===== config.mk =====
export PLATFORM = ihp-sg13g2
export DESIGN_NAME = lsu_dtcm
export DESIGN_NICKNAME = d
export VERILOG_FILES = /design/src/rtl/lsu_dtcm.sv
export SDC_FILE = /design/constraint.sdc
export NUM_CORES = 1
export LEC_CHECK = 0
export ABC_CLOCK_PERIOD_IN_PS = 1110
export BUFFER_PORTS_ARGS = -buffer_cell sg13g2_buf_2
export CORE_MARGIN = 24
export CORE_UTILIZATION = 37
export CTS_CLUSTER_SIZE = 4
export DETAILED_ROUTE_END_ITERATION = 8
export PLACE_DENSITY = 0.79
export SYNTH_ARGS = -nofsm -noshare
export SYNTH_HDL_FRONTEND = slang
export SYNTH_SLANG_ARGS = --single-unit

===== constraint.sdc =====
create_clock -name i_clk -period 1.11 [get_ports i_clk]
set_clock_uncertainty 0.15 [all_clocks]
set_input_delay 0.111 -clock i_clk [delete_from_list [all_inputs] [get_ports i_clk]]
set_output_delay 0.111 -clock i_clk [all_outputs]
set_load 0.02 [all_outputs]

===== src/rtl/lsu_dtcm.sv =====
// Load/store unit between the execute stage and the data TCM: lane steering, read alignment/extension.
// MISALIGN_SPLIT_EN: when defined, word-crossing accesses are split into two TCM accesses; otherwise they error.
module lsu_dtcm #(
    parameter int MEM_ADDR_BITS = 12
) (
    input  logic        i_clk,
    input  logic        i_reset,
    input  logic        i_req_valid,
    output logic        o_req_ready,
    input  logic        i_req_we,
    input  logic [1:0]  i_req_size,
    input  logic        i_req_unsigned,
    input  logic [31:0] i_req_addr,
    input  logic [31:0] i_req_wdata,
    output logic        o_rsp_valid,
    output logic [31:0] o_rsp_rdata,
    output logic        o_rsp_err,
    output logic [31:0] o_mem_addr,
    output logic [3:0]  o_mem_wen,
    output logic [31:0] o_mem_wdata,
    input  logic [31:0] i_mem_rdata
);
    localparam int IDX_W = MEM_ADDR_BITS - 2;

    typedef enum logic [1:0] {
        S_IDLE   = 2'd0,
        S_RESP   = 2'd1,
        S_SPLIT2 = 2'd2
    } state_t;

    state_t      r_state;
    state_t      w_state_next;

    logic [3:0]  w_base;
    logic [7:0]  w_en;
    logic        w_cross;
    logic        w_accept;

    logic        r_we;
    logic [1:0]  r_size;
    logic        r_unsigned;
    logic [1:0]  r_off;
    logic        r_cross;

    logic [31:0] w_aligned;
    logic [31:0] w_extended;

    always_comb begin
        case (i_req_size)
            2'd0:    w_base = 4'b0001;
            2'd1:    w_base = 4'b0011;
            default: w_base = 4'b1111;
        endcase
    end

    // Upper nibble of the shifted enable vector belongs to the next word.
    assign w_en     = {4'b0000, w_base} << i_req_addr[1:0];
    assign w_cross  = |w_en[7:4];
    assign w_accept = i_req_valid & (r_state == S_IDLE) & ~i_reset;
    assign o_req_ready = (r_state == S_IDLE) & ~i_reset;

`ifdef MISALIGN_SPLIT_EN
    logic [29:0]      r_word_addr;
    logic [3:0]       r_wen_hi;
    logic [31:0]      r_wdata_hi;
    logic [31:0]      r_lo_buf;
    logic [5:0]       w_hi_shamt;
    logic [IDX_W-1:0] w_idx_next;
    logic [31:0]      w_addr2;
    logic [63:0]      w_merge;

    assign w_hi_shamt = 6'd32 - {1'b0, i_req_addr[1:0], 3'b000};
    assign w_idx_next = r_word_addr[IDX_W-1:0] + IDX_W'(1);

    // Second word wraps inside the TCM window; bits above it pass through.
    generate
        if (MEM_ADDR_BITS < 32) begin : g_addr_hi
            assign w_addr2 = {r_word_addr[29:IDX_W], w_idx_next, 2'b00};
        end else begin : g_addr_full
            assign w_addr2 = {w_idx_next, 2'b00};
        end
    endgenerate

    assign w_merge   = r_cross ? {i_mem_rdata, r_lo_buf} : {32'h0000_0000, i_mem_rdata};
    assign w_aligned = w_merge[{r_off, 3'b000} +: 32];
`else
    assign w_aligned = i_mem_rdata >> {r_off, 3'b000};
`endif

    always_comb begin
        case (r_size)
            2'd0:    w_extended = {{24{~r_unsigned & w_aligned[7]}}, w_aligned[7:0]};
            2'd1:    w_extended = {{16{~r_unsigned & w_aligned[15]}}, w_aligned[15:0]};
            default: w_extended = w_aligned;
        endcase
    end

    always_comb begin
        w_state_next = r_state;
        o_mem_addr   = {i_req_addr[31:2], 2'b00};
        o_mem_wen    = 4'b0000;
        o_mem_wdata  = i_req_wdata << {i_req_addr[1:0], 3'b000};
        o_rsp_valid  = 1'b0;
        o_rsp_err    = 1'b0;
        o_rsp_rdata  = 32'h0000_0000;
        case (r_state)
            S_IDLE: begin
                if (w_accept) begin
`ifdef MISALIGN_SPLIT_EN
                    w_state_next = w_cross ? S_SPLIT2 : S_RESP;
                    if (i_req_we) begin
                        o_mem_wen = w_en[3:0];
                    end
`else
                    w_state_next = S_RESP;
                    if (i_req_we && !w_cross) begin
                        o_mem_wen = w_en[3:0];
                    end
`endif
                end
            end
`ifdef MISALIGN_SPLIT_EN
            S_SPLIT2: begin
                w_state_next = S_RESP;
                o_mem_addr   = w_addr2;
                o_mem_wdata  = r_wdata_hi;
                if (r_we && !i_reset) begin
                    o_mem_wen = r_wen_hi;
                end
            end
`endif
            S_RESP: begin
                w_state_next = S_IDLE;
                o_rsp_valid  = ~i_reset;
`ifdef MISALIGN_SPLIT_EN
                if (!i_reset && !r_we) begin
                    o_rsp_rdata = w_extended;
                end
`else
                o_rsp_err = ~i_reset & r_cross;
                if (!i_reset && !r_we && !r_cross) begin
                    o_rsp_rdata = w_extended;
                end
`endif
            end
            default: w_state_next = S_IDLE;
        endcase
    end

    always_ff @(posedge i_clk) begin
        if (i_reset) begin
            r_state    <= S_IDLE;
            r_we       <= 1'b0;
            r_size     <= 2'd0;
            r_unsigned <= 1'b0;
            r_off      <= 2'd0;
            r_cross    <= 1'b0;
`ifdef MISALIGN_SPLIT_EN
            r_word_addr <= 30'd0;
            r_wen_hi    <= 4'b0000;
            r_wdata_hi  <= 32'h0000_0000;
            r_lo_buf    <= 32'h0000_0000;
`endif
        end else begin
            r_state <= w_state_next;
            if (w_accept) begin
                r_we       <= i_req_we;
                r_size     <= i_req_size;
                r_unsigned <= i_req_unsigned;
                r_off      <= i_req_addr[1:0];
                r_cross    <= w_cross;
`ifdef MISALIGN_SPLIT_EN
                r_word_addr <= i_req_addr[31:2];
                r_wen_hi    <= w_en[7:4];
                r_wdata_hi  <= i_req_wdata >> w_hi_shamt;
`endif
            end
`ifdef MISALIGN_SPLIT_EN
            // First word's read data arrives while the second address is on the bus.
            if (r_state == S_SPLIT2) begin
                r_lo_buf <= i_mem_rdata;
            end
`endif
        end
    end
endmodule

==> Yosys cells after proc, flatten, opt, wreduce, memory -nomap -nowiden <==
Cells that the tools add are included.
{ "classes": {"mul": 0, "div_mod_pow": 0, "n_shift": 3, "magnitude_cmp": 0, "muxes": 9, "n_reduce_logical": 12, "n_addsub": 0, "eq_ne": 2, "bitwise_logic": 9} }
{ "op_table": {"columns": ["operator", "count"], "rows": [
  ["2-to-1 mux 32 bit", 2],
  ["one-hot mux 32 bit (2 select lines)", 1],
  ["<< shifter 32 x 5 -> 32 bit", 1],
  ["right shift 32 x 5 -> 32 bit", 1],
  ["2-to-1 mux 4 bit", 3],
  ["one-hot mux 4 bit (2 select lines)", 1],
  ["<< shifter 4 x 2 -> 8 bit", 1],
  ["bitwise AND 1 bit", 6],
  ["logical NOT 2 bit", 3],
  ["equality test 2 x 1 -> 1 bit (second input constant)", 2],
  ["logical NOT 1 bit", 4],
  ["OR reduction 4 bit", 1],
  ["logical AND 1 bit", 3],
  ["inverter 1 bit", 3],
  ["2-to-1 mux 1 bit", 2],
  ["OR reduction 2 bit", 1]
]} }
{ "totals": {"reg_bits": 8, "inputBits": 103, "rom_bits": 0, "memories": 0, "ramBits": 0, "latchBits": 0, "out_inout_bits": 103} }

==> Longest topological paths before layout <==
Gate-level depths: netlist of the first run.
{ "logic_depth": {"depth_word": 9, "mapped_depth": 7} }

==> Worst setup path after synthesis of the first run <==
No wires, ideal clock.
{ "synth_path": {"path_type": "register to output", "startpoint": "reg r_state[0]", "endpoint": "out o_mem_wen[1]", "path_stages_with_launch": 6, "arrival_ps": 939, "setup_slack_ps": -90, "required_time_ps": 849, "cell_sequence": "dfrbpq_1 > nor2_2 > nand2_2 > inv_2 > nand2_2 > nor4_1"} }
{ "synth_via": {"elab_chain_len": 5} }
{ "synth_rtl": {"columns": ["item", "line", "rtl"], "rows": [
  ["start, declared", "31", "state_t r_state;"],
  ["start signal, assigned", "165", "r_state <= w_state_next;"],
  ["logical NOT 2 bit (*)", "59, 106", null],
  ["bitwise AND 1 bit (2 in a row)", "59", "assign w_accept = i_req_valid & (r_state == S_IDLE) & ~i_reset;"],
  ["2-to-1 mux 4 bit", "108", "if (w_accept) begin"],
  ["2-to-1 mux 4 bit (*)", "106", "case (r_state)"],
  ["end, declared", "19", "output logic [3:0] o_mem_wen,"]
]} }
Mark *: on every way between the ends. The rest lies on a longest branch, timed or not.

==> Worst setup path after layout of the first run <==
{ "layout_path": {"startpoint": "reg r_we", "endpoint": "out o_rsp_rdata[23]"} }
{ "layout_via": {"elab_chain_len": 5} }
{ "layout_rtl": {"columns": ["item", "line", "rtl"], "rows": [
  ["start, declared", "39", "logic r_we;"],
  ["start signal, assigned", "167", "r_we <= i_req_we;"],
  ["logical NOT 1 bit", "141", "if (!i_reset && !r_we && !r_cross) begin"],
  ["logical AND 1 bit (2 in a row)", "141", null],
  ["2-to-1 mux 32 bit", "141", null],
  ["2-to-1 mux 32 bit", "106", null],
  ["end, declared", "16", "output logic [31:0] o_rsp_rdata,"]
]} }
No other way between the ends.

==> results.sh, run 1 <==
export IMPL_cts_sinks=8
export IMPL_fin_total_pwr_uw=1382
export IMPL_whs_ns=0.04112
export IMPL_fin_crit_sh_pct=127.5
export IMPL_tritoncts="done"
export IMPL_yosys_top_cells_count="41 x buf_1, 41 x nand2_1, 34 x a21oi_1, 29 x nor2_1"
export IMPL_gp_congestion=0.6538
export IMPL_hold_violations=0
export IMPL_area_delta_synth_final_pct=64.39
export IMPL_cts_buffers=3
export IMPL_wirelength_metal2_microns=6484
export IMPL_track_usage_pct=8.026
export IMPL_die_w_microns=144.6
export IMPL_diodes=0
export IMPL_multi_input_area_sq_mm=0.002680
export IMPL_grt_pass1_wl_microns=19170
export IMPL_cp_max_fo=5
export IMPL_ys_top_cells_by_area="mux2_1 14%, dfrbpq_1 11%, a21oi_1 8.9%"
export IMPL_power_density_mw_per_mm2=243.7
export IMPL_synth_mux_area_fraction_pct=23.20
export IMPL_yosysWarningCount=1
export IMPL_wl_metal4_microns=491
export IMPL_cts_root_buffer="buf_4"
export IMPL_drcViolationCount=0
export IMPL_synth_top_area_share_pct=13.68
export IMPL_synth_comb_area_leader="simple AND/OR/NAND/NOR gates"
export IMPL_timing_final_ws_setup_ns=-0.3048
export IMPL_wl_microns=13700
export IMPL_path_common_cell="buf_2"
export IMPL_critPathBufInv=2
export IMPL_vias=2770
export IMPL_worstPathArrival_ns=1.15
export IMPL_critPathKind="flop to output pin"
export IMPL_required_ns=0.85
export IMPL_tightest_slew_ns=0.1754
export IMPL_start_kind="flop"
export IMPL_synth_xor_area_share_pct=0.4209
export IMPL_ir_worst_vdd_uv=1457
export IMPL_clock_path_buffers=2
export IMPL_synth_compound_area_share_pct=19.09
export IMPL_yosys_area_top_type="mux2_1"
export IMPL_ys_ff_latch=8
export IMPL_io_buffers=143
export IMPL_dp_slack_ns=-0.1433
export IMPL_wire_per_inst_microns=27.90
export IMPL_synth_flop_cell="dfrbpq_1"
export IMPL_h_tree_depth=1
export IMPL_crit_family="simple AND/OR/NAND/NOR gates"
export IMPL_drv_fanout=0
export IMPL_relSlewSlack_pct=93.00
export IMPL_clock_latency_ns=0.16
export IMPL_ios=206
export IMPL_p_leak_uw=0.2469
export IMPL_slowest_delay_ns=0.19
export IMPL_finalSetupViolations=43
export IMPL_yosysSeqAreaShare_pct=11.36
export IMPL_final_area_sq_mm=0.005670
export IMPL_r2r_slack_ns=-0.09
export IMPL_timing_fmax_mhz=706.8
export IMPL_viasPerCell=5.642
export IMPL_violations="negative setup slack"
export IMPL_antenna_found_initial=0
export IMPL_drive_gt1_share_pct=46.44
export IMPL_critPathSlowestCell="or3_1"
export IMPL_ant_nets=0
export IMPL_core_sq_mm=0.008753
export IMPL_grt_pass1_vias=2714
export IMPL_num_rows=24
export IMPL_outcome="complete, but fails checks"
export IMPL_initial_utilization_pct=39.41
export IMPL_placed_area_sq_mm=0.005000
export IMPL_dr_pass1_iters=4
export IMPL_post_synth_cell_area_avg_sq_um=11.50
export IMPL_grt_ovfl_total=0
export IMPL_die_area_sq_mm=0.02089
export IMPL_rsz0062_at_grt="yes"
export IMPL_cp_cell_sequence="or2_2, or2_1, or3_1, buf_2, o21ai_1, buf_2"
export IMPL_synthCells=300
export IMPL_tapCellCount=0
export IMPL_finalCriticalPeriod_ns=1.415
export IMPL_slew_violations=0
export IMPL_dr_first_iter_drc_count=228
export IMPL_nNetsFinal=595
export IMPL_num_fill_cells=447
export IMPL_critPathCaptureType="output pin"
export IMPL_hpwlAfterDp_microns=11450
export IMPL_maxCapViolCount=0
export IMPL_netlist_area_sq_mm=0.003449
export IMPL_grt_max_degree=9
export IMPL_die_y_microns=144.6
export IMPL_yosys_area_share_simple_pct=30.41
export IMPL_hold_class="primary input to flop"
export IMPL_synth_cell_types=36
export IMPL_final_core_util_pct=64.78
export IMPL_regArea_sq_um=397.4
export IMPL_clk_pin_slew_ns=0.04
export IMPL_wl_metal3_microns=6708
[power breakdown]
group          total (uW)  switching (uW)  internal, uW
Sequential            423            10.2           413
Combinational         785             395           391
Clock                 173            64.0           109
Total                1380             469           912
[cells by family after synthesis]
| family | count (synthesis) |
|---|---|
| muxes | 37 |
| DFF | 8 |
| buffers and inverters | 58 |
| and+or+nand+nor | 124 |
| other | 2 |
| AOI/OAI and AO/OA | 70 |
| xor gates and xnor gates | 1 |
[area by class of cell]
class                   instances  share of cell area (%)
multi-input cells             232                   47.26
repair buffers                231                   42.91
flip-flops and latches          8                   7.008
tie cells                      10                   1.280
clock buffers                   4                  0.8960
inverters                       6                  0.6400
[cell usage in the layout (no fill, tap or decap), types with 2 or more instances in the layout]
cell type / instances
buf_2: 153
buf_1: 54
nand2_1: 39
a21oi_1: 26
o21ai_1: 26
mux2_1: 26
nor2_1: 22
and2_1: 19
buf_8: 19
nor3_2: 11
nor2_2: 9
a22oi_1: 8
a21oi_2: 8
tiehi: 8
mux4_1: 6
mux2_2: 5
dfrbpq_1: 5
inv_1: 4
nor2b_1: 4
nand2_2: 4
buf_4: 4
buf_16: 4
or2_1: 3
dfrbpq_2: 3
inv_2: 2
nand2b_1: 2
nor4_2: 2
nor3_1: 2
tielo: 2
[flip-flops by register name, indices dropped and copies added, names as in the netlist]
register	flops
r_size	2
r_off	2
r_state	1
r_we	1
r_unsigned	1
r_cross	1
[timing repair]
item	4_1_cts	5_1_grt
setup buffers	6	16
hold buffers	1	0
pin swaps	7	10
endpoints found under the setup margin	38	44
endpoints found under the hold margin	1	0
resized for setup	28	30
[worst paths after layout]
| path | from | to | cells after the start |
|---|---|---|---|
| setup reg to reg | r_state[0] | r_size[0] | 9 |
| hold reg to reg | r_size[1] | r_size[1] | 2 |
| hold / removal | i_req_size[0] | r_size[0] | 2 |
| setup / recovery | r_we | o_rsp_rdata[23] | 6 |
[stage by stage]
stage / setup TNS [ns] / std cells
6_report: -9.267 / 491
5_1_grt: -11.68 / 491
4_1_cts: -8.613 / 476
3_5_place_dp: -2.822 / 465
3_3_place_gp: -1.413 / 465
2_1_floorplan: -0.8112 / 308
[routing by layer]
| layer | GRT usage, % | up-vias | part of all wire [%] |
|---|---|---|---|
| Metal1 | - | 1380 | - |
| Metal2 | 18.13 | 1285 | 47 |
| Metal3 | 14.23 | 103 | 49 |
| Metal4 | 0.1292 | 2 | 3.6 |
| Metal5 | 0 | - | 0.10 |
Power figures use the tool's default switching activity.
==> inputs of run 2 (changes only) <==
CORE_MARGIN = 25   (was 24)
==> results.sh, run 2 (synthesized netlist as in run 1, its figures left out) <==
export IMPL_die_area_sq_mm=0.02148
export IMPL_die_y_microns=146.6
export IMPL_grt_max_degree=9
export IMPL_critPathSlowestCell="or3_1"
export IMPL_grt_pass1_wl_microns=18730
export IMPL_hold_class="primary input to flop"
export IMPL_clock_path_buffers=2
export IMPL_maxCapViolCount=0
export IMPL_top_regs="r_off x2, r_size x2"
export IMPL_required_ns=0.85
export IMPL_nNetsFinal=577
export IMPL_finalCriticalPeriod_ns=1.420
export IMPL_wl_metal3_microns=6320
export IMPL_ant_nets=0
export IMPL_diodes=0
export IMPL_clk_pin_slew_ns=0.04
export IMPL_cts_root_buffer="buf_4"
export IMPL_drcViolationCount=0
export IMPL_slowest_delay_ns=0.20
export IMPL_critPathBufInv=2
export IMPL_tightest_slew_ns=0.1855
export IMPL_tapCellCount=0
export IMPL_antenna_found_initial=0
export IMPL_p_leak_uw=0.2671
export IMPL_drive_gt1_share_pct=47.57
export IMPL_violations="negative setup slack"
export IMPL_start_kind="flop"
export IMPL_cts_buffers=3
export IMPL_wire_per_inst_microns=27.23
export IMPL_worstPathArrival_ns=1.16
export IMPL_dp_slack_ns=-0.1045
export IMPL_wirelength_metal2_microns=6141
export IMPL_num_rows=25
export IMPL_viasPerCell=5.448
export IMPL_rsz0062_at_grt="yes"
export IMPL_power_density_mw_per_mm2=246.9
export IMPL_final_common_cell="buf_2"
export IMPL_finalSetupViolations=36
export IMPL_hold_violations=0
export IMPL_initial_utilization_pct=38.02
export IMPL_num_fill_cells=536
export IMPL_grt_ovfl_total=0
export IMPL_tritoncts="done"
export IMPL_crit_family="simple AND/OR/NAND/NOR gates"
export IMPL_critPathKind="flop to output pin"
export IMPL_layout_common_cells="148 x buf_2, 41 x nand2_1, 38 x buf_1"
export IMPL_drv_fanout=0
export IMPL_vias=2577
export IMPL_whs_ns=0.02534
export IMPL_cts_sinks=8
export IMPL_timing_fmax_mhz=704.3
export IMPL_clock_latency_ns=0.16
export IMPL_reg2reg_from="r_state[0]"
export IMPL_slew_violations=0
export IMPL_timing_final_ws_setup_ns=-0.3099
export IMPL_fin_crit_sh_pct=127.9
export IMPL_gp_congestion=0.6102
export IMPL_dr_pass1_iters=4
export IMPL_relSlewSlack_pct=92.60
export IMPL_die_w_microns=146.6
export IMPL_wl_microns=12880
export IMPL_ios=206
export IMPL_io_buffers=143
export IMPL_h_tree_depth=1
export IMPL_hpwlAfterDp_microns=11190
export IMPL_cp_max_fo=8
export IMPL_core_sq_mm=0.009072
export IMPL_dr_first_iter_drc_count=187
export IMPL_ir_worst_vdd_uv=1671
export IMPL_grt_pass1_vias=2640
export IMPL_outcome="complete, but fails checks"
export IMPL_wl_metal4_microns=417
export IMPL_hp_start="i_req_size[0]"
export IMPL_area_delta_synth_final_pct=58.18
export IMPL_critPathCaptureType="output pin"
export IMPL_crit_start="r_cross"
export IMPL_track_usage_pct=7.759
export IMPL_cp_cell_sequence="or2_2, or2_1, or3_1, buf_4, o21ai_1, buf_2"
## run 2: cell types whose count changed in the layout (fill, tap and decap cells not counted), moves of 2 or more
cell	previous run	this run
buf_4	4	8
nand2_2	4	2
buf_1	54	38
buf_2	153	148
buf_16	4	0
buf_8	19	22
nand2_1	39	41
## run 2: final timing paths
| kind | end | slack (ns) | depth (start not counted) |
|---|---|---|---|
| hold / removal | r_size[0] | 0.03 | 2 |
| hold reg to reg | r_size[1] | 0.20 | 2 |
| setup reg to reg | r_cross | 0.13 | 6 |
| setup / recovery | o_rsp_rdata[19] | -0.31 | 6 |
## run 2: cell type report
type                       count  area, sq um  share of cell area [%]
multi-input combinational    232         2680                   49.12
timing repair buffer         213         2219                   40.67
sequential                     8        397.4                   7.283
tie                           10        72.58                   1.330
clock buffer                   4        50.80                  0.9312
inverter                       6        36.29                  0.6651
## run 2: timing repair
| action | in CTS | in global routing |
|---|---|---|
| hold endpoints to repair | 1 | 0 |
| hold buffers | 1 | 0 |
| pin swaps | 5 | 11 |
| endpoints found under the setup margin | 36 | 56 |
| gates resized for setup | 18 | 23 |
| setup buffers | 10 | 7 |
## run 2: through the flow
step	util, %	cell area [sq um]	total power (uW)	std cells	setup TNS [ns]
after floorplan	-	3587	869.1	308	-0.8112
after global placement	55.72	5055	1109	461	-1.141
after detailed placement	55.72	5055	1127	461	-1.795
after CTS	59.06	5358	1334	476	-8.045
after global routing	60.14	5456	1427	473	-10.26
final	60.14	5456	1347	473	-7.995
## run 2: layer usage
metal	track usage (%)	up-vias	part of all wire, %
Metal1	-	1345	-
Metal2	18.45	1163	48
Metal3	13.13	69	49
Metal4	0.02130	0	3.2
Metal5	0	-	0
## run 2: where the power goes
group	total, uW	switching, uW	internal [uW]
Clock	176	67.3	109
Combinational	747	376	371
Sequential	424	10.5	413
==> inputs of run 3 (changes only) <==
CORE_UTILIZATION = 35   (was 37)
PLACE_DENSITY = 0.76   (was 0.79)
==> results.sh, run 3 (synthesized netlist as in run 1, its figures left out) <==
export IMPL_critPathBufInv=5
export IMPL_pwr_share_clk_pct=12.7
export IMPL_power_share_combinational_pct=57.2
export IMPL_slowest_delay_ns=0.21
export IMPL_multi_input_area_sq_mm=0.002716
export IMPL_timing_final_ws_setup_ns=-0.2953
export IMPL_grt_pass1_vias=2865
export IMPL_antenna_found_initial=0
export IMPL_final_common_cell="buf_2"
export IMPL_ir_worst_vdd_uv=5036
export IMPL_cts_buffers=3
export IMPL_viasPerCell=5.715
export IMPL_track_usage_pct=7.984
export IMPL_vias=2726
export IMPL_rsz0062_at_grt="yes"
export IMPL_dr_first_iter_drc_count=203
export IMPL_nNetsFinal=581
export IMPL_die_w_microns=149.3
export IMPL_tapCellCount=0
export IMPL_regArea_sq_um=399.2
export IMPL_die_area_sq_mm=0.02228
export IMPL_num_rows=25
export IMPL_fin_crit_sh_pct=126.6
export IMPL_drcViolationCount=0
export IMPL_drv_fanout=0
export IMPL_clock_path_buffers=2
export IMPL_grtUsagemetal3_pct=14.26
export IMPL_crit_family="buffers and inverters"
export IMPL_die_y_microns=149.3
export IMPL_intPower_uw=927.3
export IMPL_p_sw_uw=477.4
export IMPL_finalCriticalPeriod_ns=1.405
export IMPL_reg2reg_to="r_we"
export IMPL_finalSetupViolations=36
export IMPL_num_fill_cells=506
export IMPL_required_ns=0.85
export IMPL_hpwlAfterDp_microns=11510
export IMPL_wire_per_inst_microns=28.88
export IMPL_grt_max_degree=9
export IMPL_whs_ns=0.03734
export IMPL_hold_class="primary input to flop"
export IMPL_grt_busiest_layer="Metal2"
export IMPL_ant_nets=0
export IMPL_power_frac_seq_pct=30.1
export IMPL_gp_congestion=0.6359
export IMPL_cts_root_buffer="buf_4"
export IMPL_slew_violations=0
export IMPL_cp_cell_sequence="buf_2, buf_8, buf_16, buf_16, mux2_1, a22oi_1, a21oi_2, buf_8"
export IMPL_diodes=0
export IMPL_worstPathArrival_ns=1.14
export IMPL_violations="negative setup slack"
export IMPL_initial_utilization_pct=37.09
export IMPL_p_leak_uw=0.2786
export IMPL_fin_setup_tns_ns=-8.958
export IMPL_hp_start="i_req_size[0]"
export IMPL_layout_common_cells="151 x buf_2, 36 x nand2_1, 32 x buf_1"
export IMPL_core_sq_mm=0.009299
export IMPL_r2r_slack_ns=0.02
export IMPL_critPathCaptureType="output pin"
export IMPL_clock_latency_ns=0.17
export IMPL_tightest_slew_ns=0.1662
export IMPL_critPathKind="flop to output pin"
export IMPL_hold_depth=2
export IMPL_power_density_mw_per_mm2=244.4
export IMPL_metal2_usage_pct=17.87
export IMPL_dr_pass1_iters=4
export IMPL_hold_violations=0
export IMPL_outcome="complete, but fails checks"
export IMPL_relSlewSlack_pct=93.37
export IMPL_timing_fmax_mhz=711.6
export IMPL_clk_pin_slew_ns=0.03
export IMPL_critPathSlowestCell="dfrbpq_2"
export IMPL_wl_microns=13780
export IMPL_tritoncts="done"
export IMPL_area_delta_synth_final_pct=66.65
export IMPL_start_kind="flop"
export IMPL_maxCapViolCount=0
export IMPL_io_buffers=143
export IMPL_use_metal4_pct=0.1670
export IMPL_cts_sinks=8
export IMPL_cp_max_fo=8
export IMPL_top_regs="r_off x2, r_size x2"
export IMPL_grt_ovfl_total=0
export IMPL_hold_path_end="r_size[0]"
export IMPL_dp_slack_ns=-0.1032
export IMPL_drive_gt1_share_pct=51.57
export IMPL_h_tree_depth=1
export IMPL_worstRegToRegCells=9
export IMPL_swShare_pct=33.98
export IMPL_ios=206
export IMPL_reg2reg_from="r_state[0]"
export IMPL_grt_pass1_wl_microns=19860
-- run 3: changes by cell type in the layout (fill, tap and decap cells not counted), moves of 3 or more --
cell | before | now
buf_1 | 38 | 32
buf_16 | 0 | 4
buf_2 | 148 | 151
buf_8 | 22 | 27
nand2_1 | 41 | 36
nand2_2 | 2 | 7
nor2_1 | 21 | 17
nor2_2 | 10 | 14
-- run 3: repair_timing --
action                                  CTS  global route
gates resized for setup                  32            41
pin swaps                                11            18
hold buffers                              1             0
endpoints found under the hold margin     1             0
endpoints found under the setup margin   36            53
setup buffers                            13             8
-- run 3: power by group through the flow --
stage | logic (uW) | registers (uW) | clock network [uW]
after global placement | 684 | 424 | 0
after floorplan | 446 | 423 | 0
after detailed placement | 700 | 426 | 0
after CTS | 757 | 422 | 181
after global routing | 863 | 424 | 196
final | 803 | 423 | 179
-- run 3: worst max path at each step --
stage	from	to	slack, ns	cells past startpoint
final	r_off[0]	o_rsp_rdata[8]	-0.30	8
after global routing	r_off[0]	o_rsp_rdata[11]	-0.35	7
after CTS	r_off[0]	o_rsp_rdata[13]	-0.26	7
after detailed placement	r_size[0]	o_rsp_rdata[26]	-0.10	6
after global placement	r_off[0]	o_rsp_rdata[19]	-0.07	6
after floorplan	r_cross	o_rsp_rdata[19]	-0.08	6
-- run 3: layer usage --
metal   routed length (microns)  vias to the layer above
Metal5                        0                        -
Metal4                      348                        0
Metal3                     7018                       79
Metal2                     6411                     1290
Metal1                        -                     1357
-- run 3: worst reg2reg max path: stages, from the launching register on --
cell      delay [ns]
dfrbpq_2        0.19
buf_1           0.06
buf_2           0.07
nor2_2          0.07
nand2_2         0.07
inv_2           0.04
nand2_2         0.08
buf_2           0.10
buf_8           0.07
a21oi_2         0.05
-- run 3: area by class of cell --
class | instances | share of cell area, %
timing repair buffer | 217 | 43.02
tie | 10 | 1.263
clock buffer | 4 | 0.8838
inverter | 6 | 0.6313
multi-input combinational | 232 | 47.25
sequential | 8 | 6.944
-- run 3: stage by stage --
step / instance area, sq um / power [uW] / std cells / utilization, %
3_3_place_gp: 5035 / 1108 / 462 / 54.15
5_1_grt: 5748 / 1483 / 477 / 61.81
6_report: 5748 / 1405 / 477 / 61.81
2_1_floorplan: 3587 / 869.1 / 308 / -
3_5_place_dp: 5035 / 1126 / 462 / 54.15
4_1_cts: 5492 / 1360 / 480 / 59.06
